## config.mk

```make
export PLATFORM = ihp-sg13g2
export DESIGN_NAME = bk_operand_sequencer_flat
export DESIGN_NICKNAME = d
export VERILOG_FILES = /design/src/rtl/bk_pkg.sv /design/src/rtl/bk_operand_sequencer_if.sv /design/src/rtl/btn_debounce.sv /design/src/rtl/bk_operand_sequencer.sv /design/src/flat_wrapper.sv
export SDC_FILE = /design/constraint.sdc
export NUM_CORES = 1
export LEC_CHECK = 0
export BUFFER_PORTS_ARGS = -buffer_cell sg13g2_buf_2
export CORE_MARGIN = 30
export CORE_UTILIZATION = 50
export DETAILED_ROUTE_END_ITERATION = 10
export GPL_ROUTABILITY_DRIVEN = 0
export HOLD_SLACK_MARGIN = 0.06
export PLACE_DENSITY = 0.87
export SLEW_MARGIN = 20
export SYNTH_ARGS = -nofsm -noshare
export SYNTH_HDL_FRONTEND = slang
export SYNTH_SLANG_ARGS = --single-unit
```

## constraint.sdc

```tcl
create_clock -name clk -period 1.4 [get_ports clk]
set_input_delay 0.21 -clock clk [delete_from_list [all_inputs] [get_ports clk]]
set_output_delay 0.21 -clock clk [all_outputs]
set_load 0.005 [all_outputs]
```

## src/rtl/bk_pkg.sv

```systemverilog
// Shared definitions for the operand sequencer: the default operand width
// and the sequencer FSM state encodings (also driven out on the status LEDs).
package bk_pkg;

    localparam int unsigned OPERAND_WIDTH = 8;

    typedef enum logic [1:0] {
        WAIT_A  = 2'd0,
        WAIT_B  = 2'd1,
        PRESENT = 2'd2
    } state_e;

endpackage

```

## src/rtl/bk_operand_sequencer_if.sv

```systemverilog
// Operand hand-off bus between the sequencer and the adder.
//   op_a, op_b  operand pair
//   op_cin      carry-in
//   op_valid    operand set complete and stable
//   op_ready    downstream has taken the operand set
// master: sequencer side, slave: adder side.
interface bk_operand_sequencer_if
    import bk_pkg::*;
#(
    parameter int unsigned WIDTH = OPERAND_WIDTH
) ();

    logic [WIDTH-1:0] op_a;
    logic [WIDTH-1:0] op_b;
    logic             op_cin;
    logic             op_valid;
    logic             op_ready;

    modport master (
        output op_a,
        output op_b,
        output op_cin,
        output op_valid,
        input  op_ready
    );

    modport slave (
        input  op_a,
        input  op_b,
        input  op_cin,
        input  op_valid,
        output op_ready
    );

endinterface

```

## src/rtl/btn_debounce.sv

```systemverilog
// Push-button conditioner: 2-flop synchronizer, level debouncer and a
// one-cycle press pulse on each accepted 0->1 transition.
//   clk, rst   clock, synchronous active-high reset
//   btn_raw    raw asynchronous button level
//   pulse      registered one-cycle press pulse
module btn_debounce #(
    parameter int unsigned DEBOUNCE_CYCLES = 16
) (
    input  logic clk,
    input  logic rst,
    input  logic btn_raw,
    output logic pulse
);

    localparam int unsigned CNT_W = $clog2(DEBOUNCE_CYCLES);

    logic             sync1_q, sync1_d;
    logic             sync2_q, sync2_d;
    logic             stable_q, stable_d;
    logic             pulse_q, pulse_d;
    logic [CNT_W-1:0] cnt_q, cnt_d;

    // Count consecutive cycles the synchronized level disagrees with the
    // accepted level; accept it once it has disagreed for the full window.
    always_comb begin
        sync1_d  = btn_raw;
        sync2_d  = sync1_q;
        stable_d = stable_q;
        cnt_d    = '0;
        pulse_d  = 1'b0;
        if (sync2_q != stable_q) begin
            if (cnt_q == CNT_W'(DEBOUNCE_CYCLES - 1)) begin
                stable_d = sync2_q;
                pulse_d  = sync2_q;
            end else begin
                cnt_d = cnt_q + CNT_W'(1);
            end
        end
    end

    always_ff @(posedge clk) begin
        if (rst) begin
            sync1_q  <= 1'b0;
            sync2_q  <= 1'b0;
            stable_q <= 1'b0;
            cnt_q    <= '0;
            pulse_q  <= 1'b0;
        end else begin
            sync1_q  <= sync1_d;
            sync2_q  <= sync2_d;
            stable_q <= stable_d;
            cnt_q    <= cnt_d;
            pulse_q  <= pulse_d;
        end
    end

    assign pulse = pulse_q;

endmodule

```

## src/rtl/bk_operand_sequencer.sv

```systemverilog
// Collects two operands and a carry-in from switches using a debounced load
// button, presents them to the adder with a valid/ready handshake, and
// supports a debounced clear button.
//   clk, rst    clock, synchronous active-high reset
//   sw          operand switches
//   cin_sw      carry-in switch, captured with operand B
//   btn_load    raw load button
//   btn_clear   raw clear button
//   state       current FSM state for the status LEDs
//   bus         operand hand-off bus (master side)
module bk_operand_sequencer
    import bk_pkg::*;
#(
    parameter int unsigned WIDTH           = OPERAND_WIDTH,
    parameter int unsigned DEBOUNCE_CYCLES = 16
) (
    input  logic                  clk,
    input  logic                  rst,
    input  logic [WIDTH-1:0]      sw,
    input  logic                  cin_sw,
    input  logic                  btn_load,
    input  logic                  btn_clear,
    output logic [1:0]            state,
    bk_operand_sequencer_if.master bus
);

    logic load_pulse;
    logic clear_pulse;

    state_e           state_q, state_d;
    logic [WIDTH-1:0] op_a_q, op_a_d;
    logic [WIDTH-1:0] op_b_q, op_b_d;
    logic             op_cin_q, op_cin_d;
    logic             op_valid_q, op_valid_d;

    btn_debounce #(.DEBOUNCE_CYCLES(DEBOUNCE_CYCLES)) u_load_db (
        .clk     (clk),
        .rst     (rst),
        .btn_raw (btn_load),
        .pulse   (load_pulse)
    );

    btn_debounce #(.DEBOUNCE_CYCLES(DEBOUNCE_CYCLES)) u_clear_db (
        .clk     (clk),
        .rst     (rst),
        .btn_raw (btn_clear),
        .pulse   (clear_pulse)
    );

    // Sequencer next state; clear dominates load and the handshake.
    always_comb begin
        state_d    = state_q;
        op_a_d     = op_a_q;
        op_b_d     = op_b_q;
        op_cin_d   = op_cin_q;
        op_valid_d = op_valid_q;
        if (clear_pulse) begin
            state_d    = WAIT_A;
            op_a_d     = '0;
            op_b_d     = '0;
            op_cin_d   = 1'b0;
            op_valid_d = 1'b0;
        end else begin
            case (state_q)
                WAIT_A: begin
                    if (load_pulse) begin
                        op_a_d  = sw;
                        state_d = WAIT_B;
                    end
                end
                WAIT_B: begin
                    if (load_pulse) begin
                        op_b_d     = sw;
                        op_cin_d   = cin_sw;
                        op_valid_d = 1'b1;
                        state_d    = PRESENT;
                    end
                end
                PRESENT: begin
                    if (op_valid_q && bus.op_ready) begin
                        op_valid_d = 1'b0;
                        state_d    = WAIT_A;
                    end
                end
                default: begin
                    // Unused encoding: fall back to a clean idle state.
                    op_valid_d = 1'b0;
                    state_d    = WAIT_A;
                end
            endcase
        end
    end

    always_ff @(posedge clk) begin
        if (rst) begin
            state_q    <= WAIT_A;
            op_a_q     <= '0;
            op_b_q     <= '0;
            op_cin_q   <= 1'b0;
            op_valid_q <= 1'b0;
        end else begin
            state_q    <= state_d;
            op_a_q     <= op_a_d;
            op_b_q     <= op_b_d;
            op_cin_q   <= op_cin_d;
            op_valid_q <= op_valid_d;
        end
    end

    assign state        = state_q;
    assign bus.op_a     = op_a_q;
    assign bus.op_b     = op_b_q;
    assign bus.op_cin   = op_cin_q;
    assign bus.op_valid = op_valid_q;

endmodule
```

## src/flat_wrapper.sv

```systemverilog
// flat-port wrapper written by rule: the top's interface ports become plain ports
module bk_operand_sequencer_flat import bk_pkg::*;
#(
    parameter int unsigned WIDTH           = OPERAND_WIDTH,
    parameter int unsigned DEBOUNCE_CYCLES = 16
)
  (clk, rst, sw, cin_sw, btn_load, btn_clear, state, bus_op_a, bus_op_b, bus_op_cin, bus_op_valid, bus_op_ready);
  bk_operand_sequencer_if #(.WIDTH(WIDTH)) bus_i ();
  input  logic clk;
  input  logic rst;
  input  logic [WIDTH-1:0] sw;
  input  logic cin_sw;
  input  logic btn_load;
  input  logic btn_clear;
  output logic [1:0] state;
  output wire logic [$bits(bus_i.op_a)-1:0] bus_op_a;
  output wire logic [$bits(bus_i.op_b)-1:0] bus_op_b;
  output wire logic [$bits(bus_i.op_cin)-1:0] bus_op_cin;
  output wire logic [$bits(bus_i.op_valid)-1:0] bus_op_valid;
  input wire logic [$bits(bus_i.op_ready)-1:0] bus_op_ready;
  assign bus_op_a = bus_i.op_a;
  assign bus_op_b = bus_i.op_b;
  assign bus_op_cin = bus_i.op_cin;
  assign bus_op_valid = bus_i.op_valid;
  assign bus_i.op_ready = bus_op_ready;
  bk_operand_sequencer #(.WIDTH(WIDTH), .DEBOUNCE_CYCLES(DEBOUNCE_CYCLES)) u_core (.clk(clk), .rst(rst), .sw(sw), .cin_sw(cin_sw), .btn_load(btn_load), .btn_clear(btn_clear), .state(state), .bus(bus_i));
endmodule
```

==> impl_results.md, run 1 <==
- Unrepaired setup endpoints after global routing: no
- Slew @ Worst Pin: 0.376 ns
- Crit Reg-Reg Endpoint: u_core.bus.op_a[3]
- Avg WL per Cell: 20.9 µm
- DRT iter0 DRCs: 43
- Final core utilization: between 60% and 70%
- Avg Inst Size Synth: ~20 µm²
- First-pass GRT wire length: between 7 and 8 mm
- Max-fanout violation count: 0
- Period utilization: about 67%
- Worst-path clk slew: approximately 0.04 ns
- Pint: 1.66 mW
- Yosys cell types: 24
- Count leader, synth: dfrbpq_1
- Tap Cells: 0
- Post-Syn Area: between 2000 and 3000 µm²
- Ys flop type: dfrbpq_1
- Worst skew pair latency: between 0.2 and 0.25 ns
- Via/cell ratio: 4.77
- Critical Path Source Type: register
- CTS tree: done
- Worst R2R Start: u_core.u_clear_db.pulse
- Hold wc startpoint: btn_load
- Critical Path Source: u_core.u_clear_db.pulse
- CTS H-tree depth: 3
- Final Hold Viols: 0
- Antenna Violating Nets Remaining: 0
- Worst Skew: around 0.0035 ns
- Cell taking the most area after synthesis: dfrbpq_1
- DIE WIDTH: 136 µm
- Layout cell share with drive strength beyond 1: between 20% and 30%
- Final instance area: about 3600 µm²
- R2R Setup Slk: roughly 0.46 ns
- LEAKAGE: about 150 nW
- Worst Path Max Fanout: 8
- Dpl cell area: 3400 µm²
- Top-area cell type share of the netlist area: between 60% and 70%
- Slew margin rel.: about 85%
- Die area: ~19000 µm²
- Clock power share: between 20% and 30%
- MaxCap Viol Count: 0
- DP Cell Count: about 210
- Total track usage: 3.72%
- Via Count: 1073
- Core area: 5700 µm²
- Synth-to-Final Area Change: 23.0%
- Register area share after synthesis: around three fifths
- Synth top area cells: dfrbpq_1, mux2_1, and2_1
- CTS Hold Bufs: 0
- Final slew viol count: 0
- Rows: 20
- Largest net degree at the start of global routing: 9
- Syn Inst Count: about 140
- Net load switching power: between 0.2 and 0.3 mW
- Final setup fails: 0
- Fmax: about 1100 MHz
- Hold path depth: 2
- Status: finished, final reports clean
- Initial antenna violation count: 0
- Total grt overflow: 0
- I/O pin cnt: 34
- Clk buf depth: 2
- First drt pass iteration count: 4
- Non-Filler Instances: 225
- Post-DP HPWL: ~3.8 mm
- CTS resizes: 0
- Die H: 136 µm
- Hold EP: u_core.u_load_db.sync1_q
- Worst hold-check path type: primary input to register
- Port Buffers: 33
- Power per cell area: about 540 nW/µm²
- Combinational Power Share: 2.9%
- Setup crit end kind: register
- Maximum vdd ir drop: around 4400 µV
- Seq pwr share: ~73%
- Number of inserted diodes: 0
- Post-route DRC: 0
- Arr. time, crit path: around 1.0 ns
- Critical Setup Path Class: register to register
- Starting Density: 50.7%
- Setup_tns: 0 ns
- Switching share of power: ~14%
- Nets@finish: around 240
- Worst path required time: 1.50 ns
- Synthesized flop and latch total: 36
- Min Tclk post-route: between 0.9 and 1 ns
- Total wire length: about 4.7 mm
- FF-to-FF path depth: 5
- CTS buffer count: 9
- Syn. warnings: 1
- Clk sinks: 36
- Post-CTS setup buffers: 0
- Vias in the first global route: approximately 1100
- Clk root buf: buf_4
- Post-synth top cells: dfrbpq_1, and2_1, nand2_1
worst max-delay path: stages, from the launching register on:
cell and delay, ns:
dfrbpq_1 0.18, nor2_2 0.13, buf_2 0.14, buf_1 0.15, and2_1 0.12, mux2_1 0.09
through the flow:
step           power [mW]  hold slack, ns  worst slack, ns
3_5_place_dp         1.47           0.254            0.330
3_3_place_gp         1.47           0.249            0.374
5_1_grt              1.99           0.113            0.388
4_1_cts              1.94           0.129            0.458
6_report             1.92           0.142            0.463
2_1_floorplan        1.46           0.246            0.589
flip-flops by register name, summed over array words and instances (netlist names), 2 cells and up:
register	flops
u_core.u_clear_db.cnt_q	4
u_core.bus.op_a	8
u_core.u_load_db.cnt_q	4
u_core.bus.op_b	8
u_core.state	2
power groups by stage:
stage               registers [mW]  clock network [mW]  logic [mW]
finish                        1.40               0.469      0.0559
global route                  1.40               0.525      0.0634
CTS                           1.40               0.488      0.0545
detailed placement            1.41                   0      0.0541
global placement              1.41                   0      0.0525
floorplan                     1.41                   0      0.0417
how the worst max path moves through the flow:
stage | endpoint | cells past startpoint
2_1_floorplan | u_core.bus.op_a[0] | 2
3_3_place_gp | u_core.bus.op_a[7] | 6
3_5_place_dp | u_core.bus.op_a[3] | 6
4_1_cts | u_core.bus.op_a[1] | 2
5_1_grt | u_core.bus.op_b[0] | 4
6_report | u_core.bus.op_a[3] | 5
final cells by class:
type	instances	area, µm²
fill	292	2140
tie	36	261
inverter	3	21.8
sequential	36	1760
multi-input combinational	97	1010
clock inverter	4	21.8
timing repair buffer	40	352
clock buffer	9	131
routing by layer:
metal | up-vias | routed length [µm] | GRT usage [%]
Metal3 | 14 | 2010 | 5.88
Metal2 | 426 | 2610 | 9.39
Metal4 | 0 | 78 | 0
Metal5 | - | 0 | 0
Metal1 | 633 | - | -
logic make-up after synthesis:
group | after synthesis | synth area share [%]
simple gates | 66 | 20.2
flops | 36 | 61.0
compound gates | 12 | 3.77
mux | 10 | 6.28
xor+xnor | 9 | 4.52
buf+inv | 9 | 3.95
other cells | 1 | 0.251
cell usage in the layout, fill, tap and decap left out, drive strengths merged:
cell,netlist,layout
nor2,9,9
xor2,6,6
nand2,13,13
a21oi,2,2
nor3,2,2
xnor2,3,3
o21ai,10,10
nand2b,2,2
nand4,2,2
dfrbpq,36,36
mux2,10,10
buf,6,49
nor2b,6,6
inv,3,7
or2,1,1
nand3b,2,2
tiehi,1,36
nor4,2,2
nand3,11,11
and2,16,16
Power figures use the tool's default switching activity.
==> run 2: changes to the inputs <==
clock period = 1 ns   (was 1.4 ns; I/O delays follow)
==> impl_results.md, run 2 (synthesized netlist as in run 1, its figures left out) <==
- Status: finished, final reports clean
- FF-to-FF path depth: 3
- Rows: 20
- Worst path required time: 1.09 ns
- Period utilization: between 90% and 100%
- Maximum vdd ir drop: 9300 µV
- MaxCap Viol Count: 0
- Power per cell area: 749 nW/µm²
- Clk root buf: buf_4
- Layout cell share with drive strength beyond 1: 20.3%
- Antenna Violating Nets Remaining: 0
- Port Buffers: 33
- DRT iter0 DRCs: 46
- DRT Metal2 WL: 2.82 mm
- Worst-path clk slew: 0.04 ns
- Hold wc startpoint: btn_load
- Final setup fails: 0
- First drt pass iteration count: 4
- Vias in the first global route: roughly 1100
- Avg WL per Cell: 21.3 µm
- Critical Path Source Type: register
- Non-Filler Instances: between 200 and 250
- Starting Density: about half
- CTS H-tree depth: 3
- Setup_tns: 0 ns
- I/O pin cnt: 34
- Clk sinks: 36
- Slew margin rel.: between 90% and 100%
- Max-fanout violation count: 0
- Fmax: around 1100 MHz
- DIE WIDTH: 136 µm
- Metal3 WL post-DR: roughly 2.1 mm
- Setup WS pre-CTS: roughly 0.09 ns
- Total wire length: 4.91 mm
- Crit Reg-Reg Endpoint: u_core.bus.op_b[2]
- Worst Path Max Fanout: 8
- Total track usage: under 10%
- Post-route DRC: 0
- Total grt overflow: 0
- Number of inserted diodes: 0
- Die area: 18500 µm²
- Largest net degree at the start of global routing: 9
- First-pass GRT wire length: around 7.4 mm
- Die H: roughly 140 µm
- Min Tclk post-route: around 0.90 ns
- Nets@finish: 243
- CTS resizes: 0
- Clk buf depth: 2
- Worst hold-check path type: primary input to register
- Worst R2R Start: u_core.state[0]
- Setup crit end kind: register
- Via/cell ratio: around 4.8
- LEAKAGE: 144 nW
- Core area: around 5700 µm²
- Final instance area: ~3600 µm²
- Unrepaired setup endpoints after global routing: no
- DP Cell Count: 217
- CTS tree: done
- Commonest non-fill, non-tap cells in the layout: dfrbpq_1, tiehi, buf_2, and2_1, nand2_1
- Tap Cells: 0
- Critical Setup Path Class: register to register
- Worst skew pair latency: roughly 0.23 ns
- R2R Setup Slk: approximately 0.1 ns
- CTS buffer count: 9
- Post-DP HPWL: slightly below 4 mm
- Final Hold Viols: 0
- Final slew viol count: 0
- Initial antenna violation count: 0
- Arr. time, crit path: around 0.99 ns
- Slew @ Worst Pin: 0.191 ns
- Hold EP: u_core.u_load_db.sync1_q
- Dpl cell area: between 3000 and 4000 µm²
- Hold path depth: 2
- WL Metal4: 19 µm
- Worst Skew: between 0.003 and 0.004 ns
- Via Count: approximately 1100
- PnR worst setup slack: 0.100 ns
- Synth-to-Final Area Change: 24.9%
run 2: cell type report:
| cell class | count | area, µm² |
|---|---|---|
| Clock buffer | 9 | 131 |
| Timing Repair Buffer | 46 | 406 |
| Sequential cell | 36 | 1760 |
| Fill cell | 307 | 2090 |
| Multi-Input combinational cell | 97 | 1010 |
| Inverter | 3 | 21.8 |
| Tie cell | 36 | 261 |
| Clock inverter | 4 | 21.8 |
run 2: per-layer routing:
| layer | share of wire, % | track usage [%] |
|---|---|---|
| Metal2 | 57 | 10.5 |
| Metal3 | 42 | 5.52 |
| Metal4 | 0.39 | 0 |
| Metal5 | 0 | 0 |
run 2: worst max path at each step:
stage	start	endpoint	slack (ns)
after global placement	rst	u_core.bus.op_b[7]	0.15
final	u_core.state[0]	u_core.bus.op_b[2]	0.1
after detailed placement	rst	u_core.bus.op_b[2]	0.09
after floorplan	u_core.state[0]	u_core.bus.op_a[4]	0.19
after global routing	u_core.state[0]	u_core.bus.op_b[2]	0.001
after CTS	u_core.state[0]	u_core.bus.op_b[2]	0.1
run 2: worst max-delay path, stage by stage, from the launching register on:
cell      delay [ns]
dfrbpq_1        0.25
nand3b_1        0.22
buf_1           0.18
o21ai_1         0.12
run 2: per-stage QoR:
stage	hold WS (ns)	util [%]	power (mW)
3_5_place_dp	0.254	60.4	2.06
6_report	0.0788	63.4	2.71
2_1_floorplan	0.240	-	2.04
5_1_grt	0.0605	63.4	2.79
3_3_place_gp	0.248	60.4	2.06
4_1_cts	0.0690	63.1	2.72
run 2: what timing repair did:
action                    CTS  global route
hold buffers                0             1
hold endpoints to repair    0             1
setup buffers               0             0
run 2: report_power, final:
part	internal, mW	switching [mW]
sequential	1.95	0.00423
combinational	0.0354	0.0479
clock	0.341	0.322
==> run 3: changes to the inputs <==
SYNTH_HIERARCHICAL = 1   (was unset)
==> impl_results.md, run 3 <==
- Status: finished, final reports clean
- Maximum vdd ir drop: slightly above 5000 µV
- Worst hold-check path type: primary input to register
- Die area: between 15000 and 20000 µm²
- Avg WL per Cell: roughly 22 µm
- Worst Skew: about 0.0033 ns
- Total grt overflow: 0
- Fill cell total of the finished layout: just over 300
- I/O pin cnt: 34
- Clk sinks: 36
- Setup_tns: 0 ns
- Setup WS pre-CTS: between 0.1 and 0.15 ns
- Post-synth top cells: dfrbpq_1, and2_1, nand2_1
- Final core utilization: between 60% and 70%
- Final Hold Viols: 0
- Layout cell share with drive strength beyond 1: approximately 20%
- Syn Inst Count: 144
- Max-fanout violation count: 0
- CTS tree: done
- Largest net degree at the start of global routing: 9
- Synth top area cells: dfrbpq_1, mux2_1, and2_1
- Post-route DRC: 0
- Worst R2R Start: u_core/state[1]
- CTS H-tree depth: 3
- Multi-input gate area: 1010 µm²
- Port Buffers: 33
- Tap Cells: 0
- Arr. time, crit path: roughly 0.97 ns
- Hold path depth: 2
- Sequence of cells on the critical path: nand3b_1 > buf_1 > nand3_1 > o21ai_1
- First drt pass iteration count: 4
- Critical Setup Path Class: register to register
- Crit Reg-Reg Endpoint: u_core/bus.op_b[5]
- CTS buffer count: 9
- Count leader, synth: dfrbpq_1
- Syn. warnings: 6
- Clock power share: about 25%
- Ys flop type: dfrbpq_1
- Critical Path End: u_core/bus.op_b[5]
- Synth-to-Final Area Change: 24.6%
- Worst-path clk slew: 0.04 ns
- Reg area: 1760 µm²
- Largest stage delay on the critical path: 0.25 ns
- FF-to-FF path depth: 4
- Period utilization: 87.6%
- Register area share after synthesis: 60.9%
- Fmax: around 1100 MHz
- Clk buf depth: 2
- Critical Path Source: u_core/state[1]
- Via/cell ratio: 4.89
- Dpl cell area: 3430 µm²
- Unrepaired setup endpoints after global routing: no
- Setup crit end kind: register
- Nets@finish: 242
- DIE WIDTH: 136 µm
- CTS Hold Bufs: 0
- Combinational Power Share: under 10%
- Post-DP HPWL: approximately 4.0 mm
- DRT iter0 DRCs: 42
- Critical Path Source Type: register
- CTS resizes: 0
- Via Count: 1125
- Starting Density: 50.5%
- PnR worst setup slack: 0.124 ns
- Avg Inst Size Synth: between 20 and 25 µm²
- Rows: 20
- LEAKAGE: about 150 nW
- Yosys cell types: 24
- Initial antenna violation count: 0
- Post-CTS setup buffers: 0
- Final slew viol count: 0
- Top-area cell type share of the netlist area: 60.9%
- Antenna Violating Nets Remaining: 0
- R2R Setup Slk: approximately 0.12 ns
- Total track usage: under 10%
- Min Tclk post-route: about 0.88 ns
- Seq pwr share: 72.0%
- Slowest CP cell: dfrbpq_1
- MaxCap Viol Count: 0
- Worst path required time: 1.10 ns
- Final instance area: approximately 3600 µm²
- Vias in the first global route: about 1100
- Clk root buf: buf_4
- Total wire length: approximately 5 mm
- Switching share of power: around 14%
- Power per cell area: 753 nW/µm²
- Slew @ Worst Pin: ~0.16 ns
- Number of inserted diodes: 0
- Slew margin rel.: between 90% and 100%
- Worst skew pair latency: roughly 0.23 ns
- Core area: 5730 µm²
- First-pass GRT wire length: ~7.3 mm
- Worst Path Max Fanout: 6
- Hold slack: ~0.097 ns
- Pint: ~2.3 mW
- Cell taking the most area after synthesis: dfrbpq_1
- Die H: 136 µm
- Post-Syn Area: ~2900 µm²
- Net load switching power: about 0.39 mW
- Commonest non-fill, non-tap cells in the layout: dfrbpq_1, tiehi, buf_2, and2_1, nand2_1
- Synthesized flop and latch total: 36
- Final setup fails: 0
run 3: cell count changes after synthesis:
cell / change
buf_1: -1
tiehi: +2
run 3: cells by family (layout without fill, tap and decap cells):
kind of cell	Yosys count	after routing	share of synthesized area [%]
xor+xnor	9	9	4.51
flops	36	36	60.9
mux	10	10	6.26
compound gates	12	12	3.76
simple gates	66	66	20.2
buf+inv	8	61	3.69
other cells	3	36	0.751
run 3: per-stage QoR:
stage	power [mW]	cells
global route	2.80	230
finish	2.72	230
global placement	2.06	215
CTS	2.73	228
floorplan	2.04	177
detailed placement	2.06	215
run 3: area by class of cell:
| cell class | count | share of cell area, % |
|---|---|---|
| repair buffers | 45 | 11.3 |
| clock inverters | 4 | 0.603 |
| inverters | 3 | 0.603 |
| clock buffers | 9 | 3.62 |
| multi-input cells | 97 | 27.8 |
| tie cells | 36 | 7.24 |
| flip-flops and latches | 36 | 48.8 |
run 3: worst max-delay path, delay by kind of cell, from the launching register on:
kind,cells,cell delay [ns]
DFF,1,0.25
and+or+nand+nor,2,0.28
buffers and inverters,1,0.16
AOI/OAI and AO/OA,1,0.06
run 3: worst min-delay path by stage:
stage	end	slack, ns	startpoint
floorplan	u_core/u_clear_db/stable_q	0.20	rst
global route	u_core/bus.op_b[7]	0.08	sw[7]
detailed placement	u_core/u_clear_db/sync2_q	0.25	u_core/u_clear_db/sync1_q
global placement	u_core/u_clear_db/sync2_q	0.25	u_core/u_clear_db/sync1_q
CTS	u_core/u_clear_db/sync1_q	0.06	btn_clear
finish	u_core/u_load_db/stable_q	0.1	rst
run 3: per-layer routing:
| metal | track usage (%) | vias to the layer above | routed length [µm] |
|---|---|---|---|
| Metal3 | 5.52 | 15 | 2060 |
| Metal2 | 10.4 | 472 | 2900 |
| Metal1 | - | 638 | - |
| Metal4 | 0 | 0 | 45 |
| Metal5 | 0 | - | 0 |
run 3: power by group through the flow:
stage	Clock, mW	Sequential [mW]	Combinational, mW
2_1_floorplan	0	1.98	0.0558
3_3_place_gp	0	1.98	0.0747
3_5_place_dp	0	1.98	0.0774
4_1_cts	0.695	1.96	0.0778
5_1_grt	0.751	1.96	0.0949
6_report	0.675	1.96	0.0852
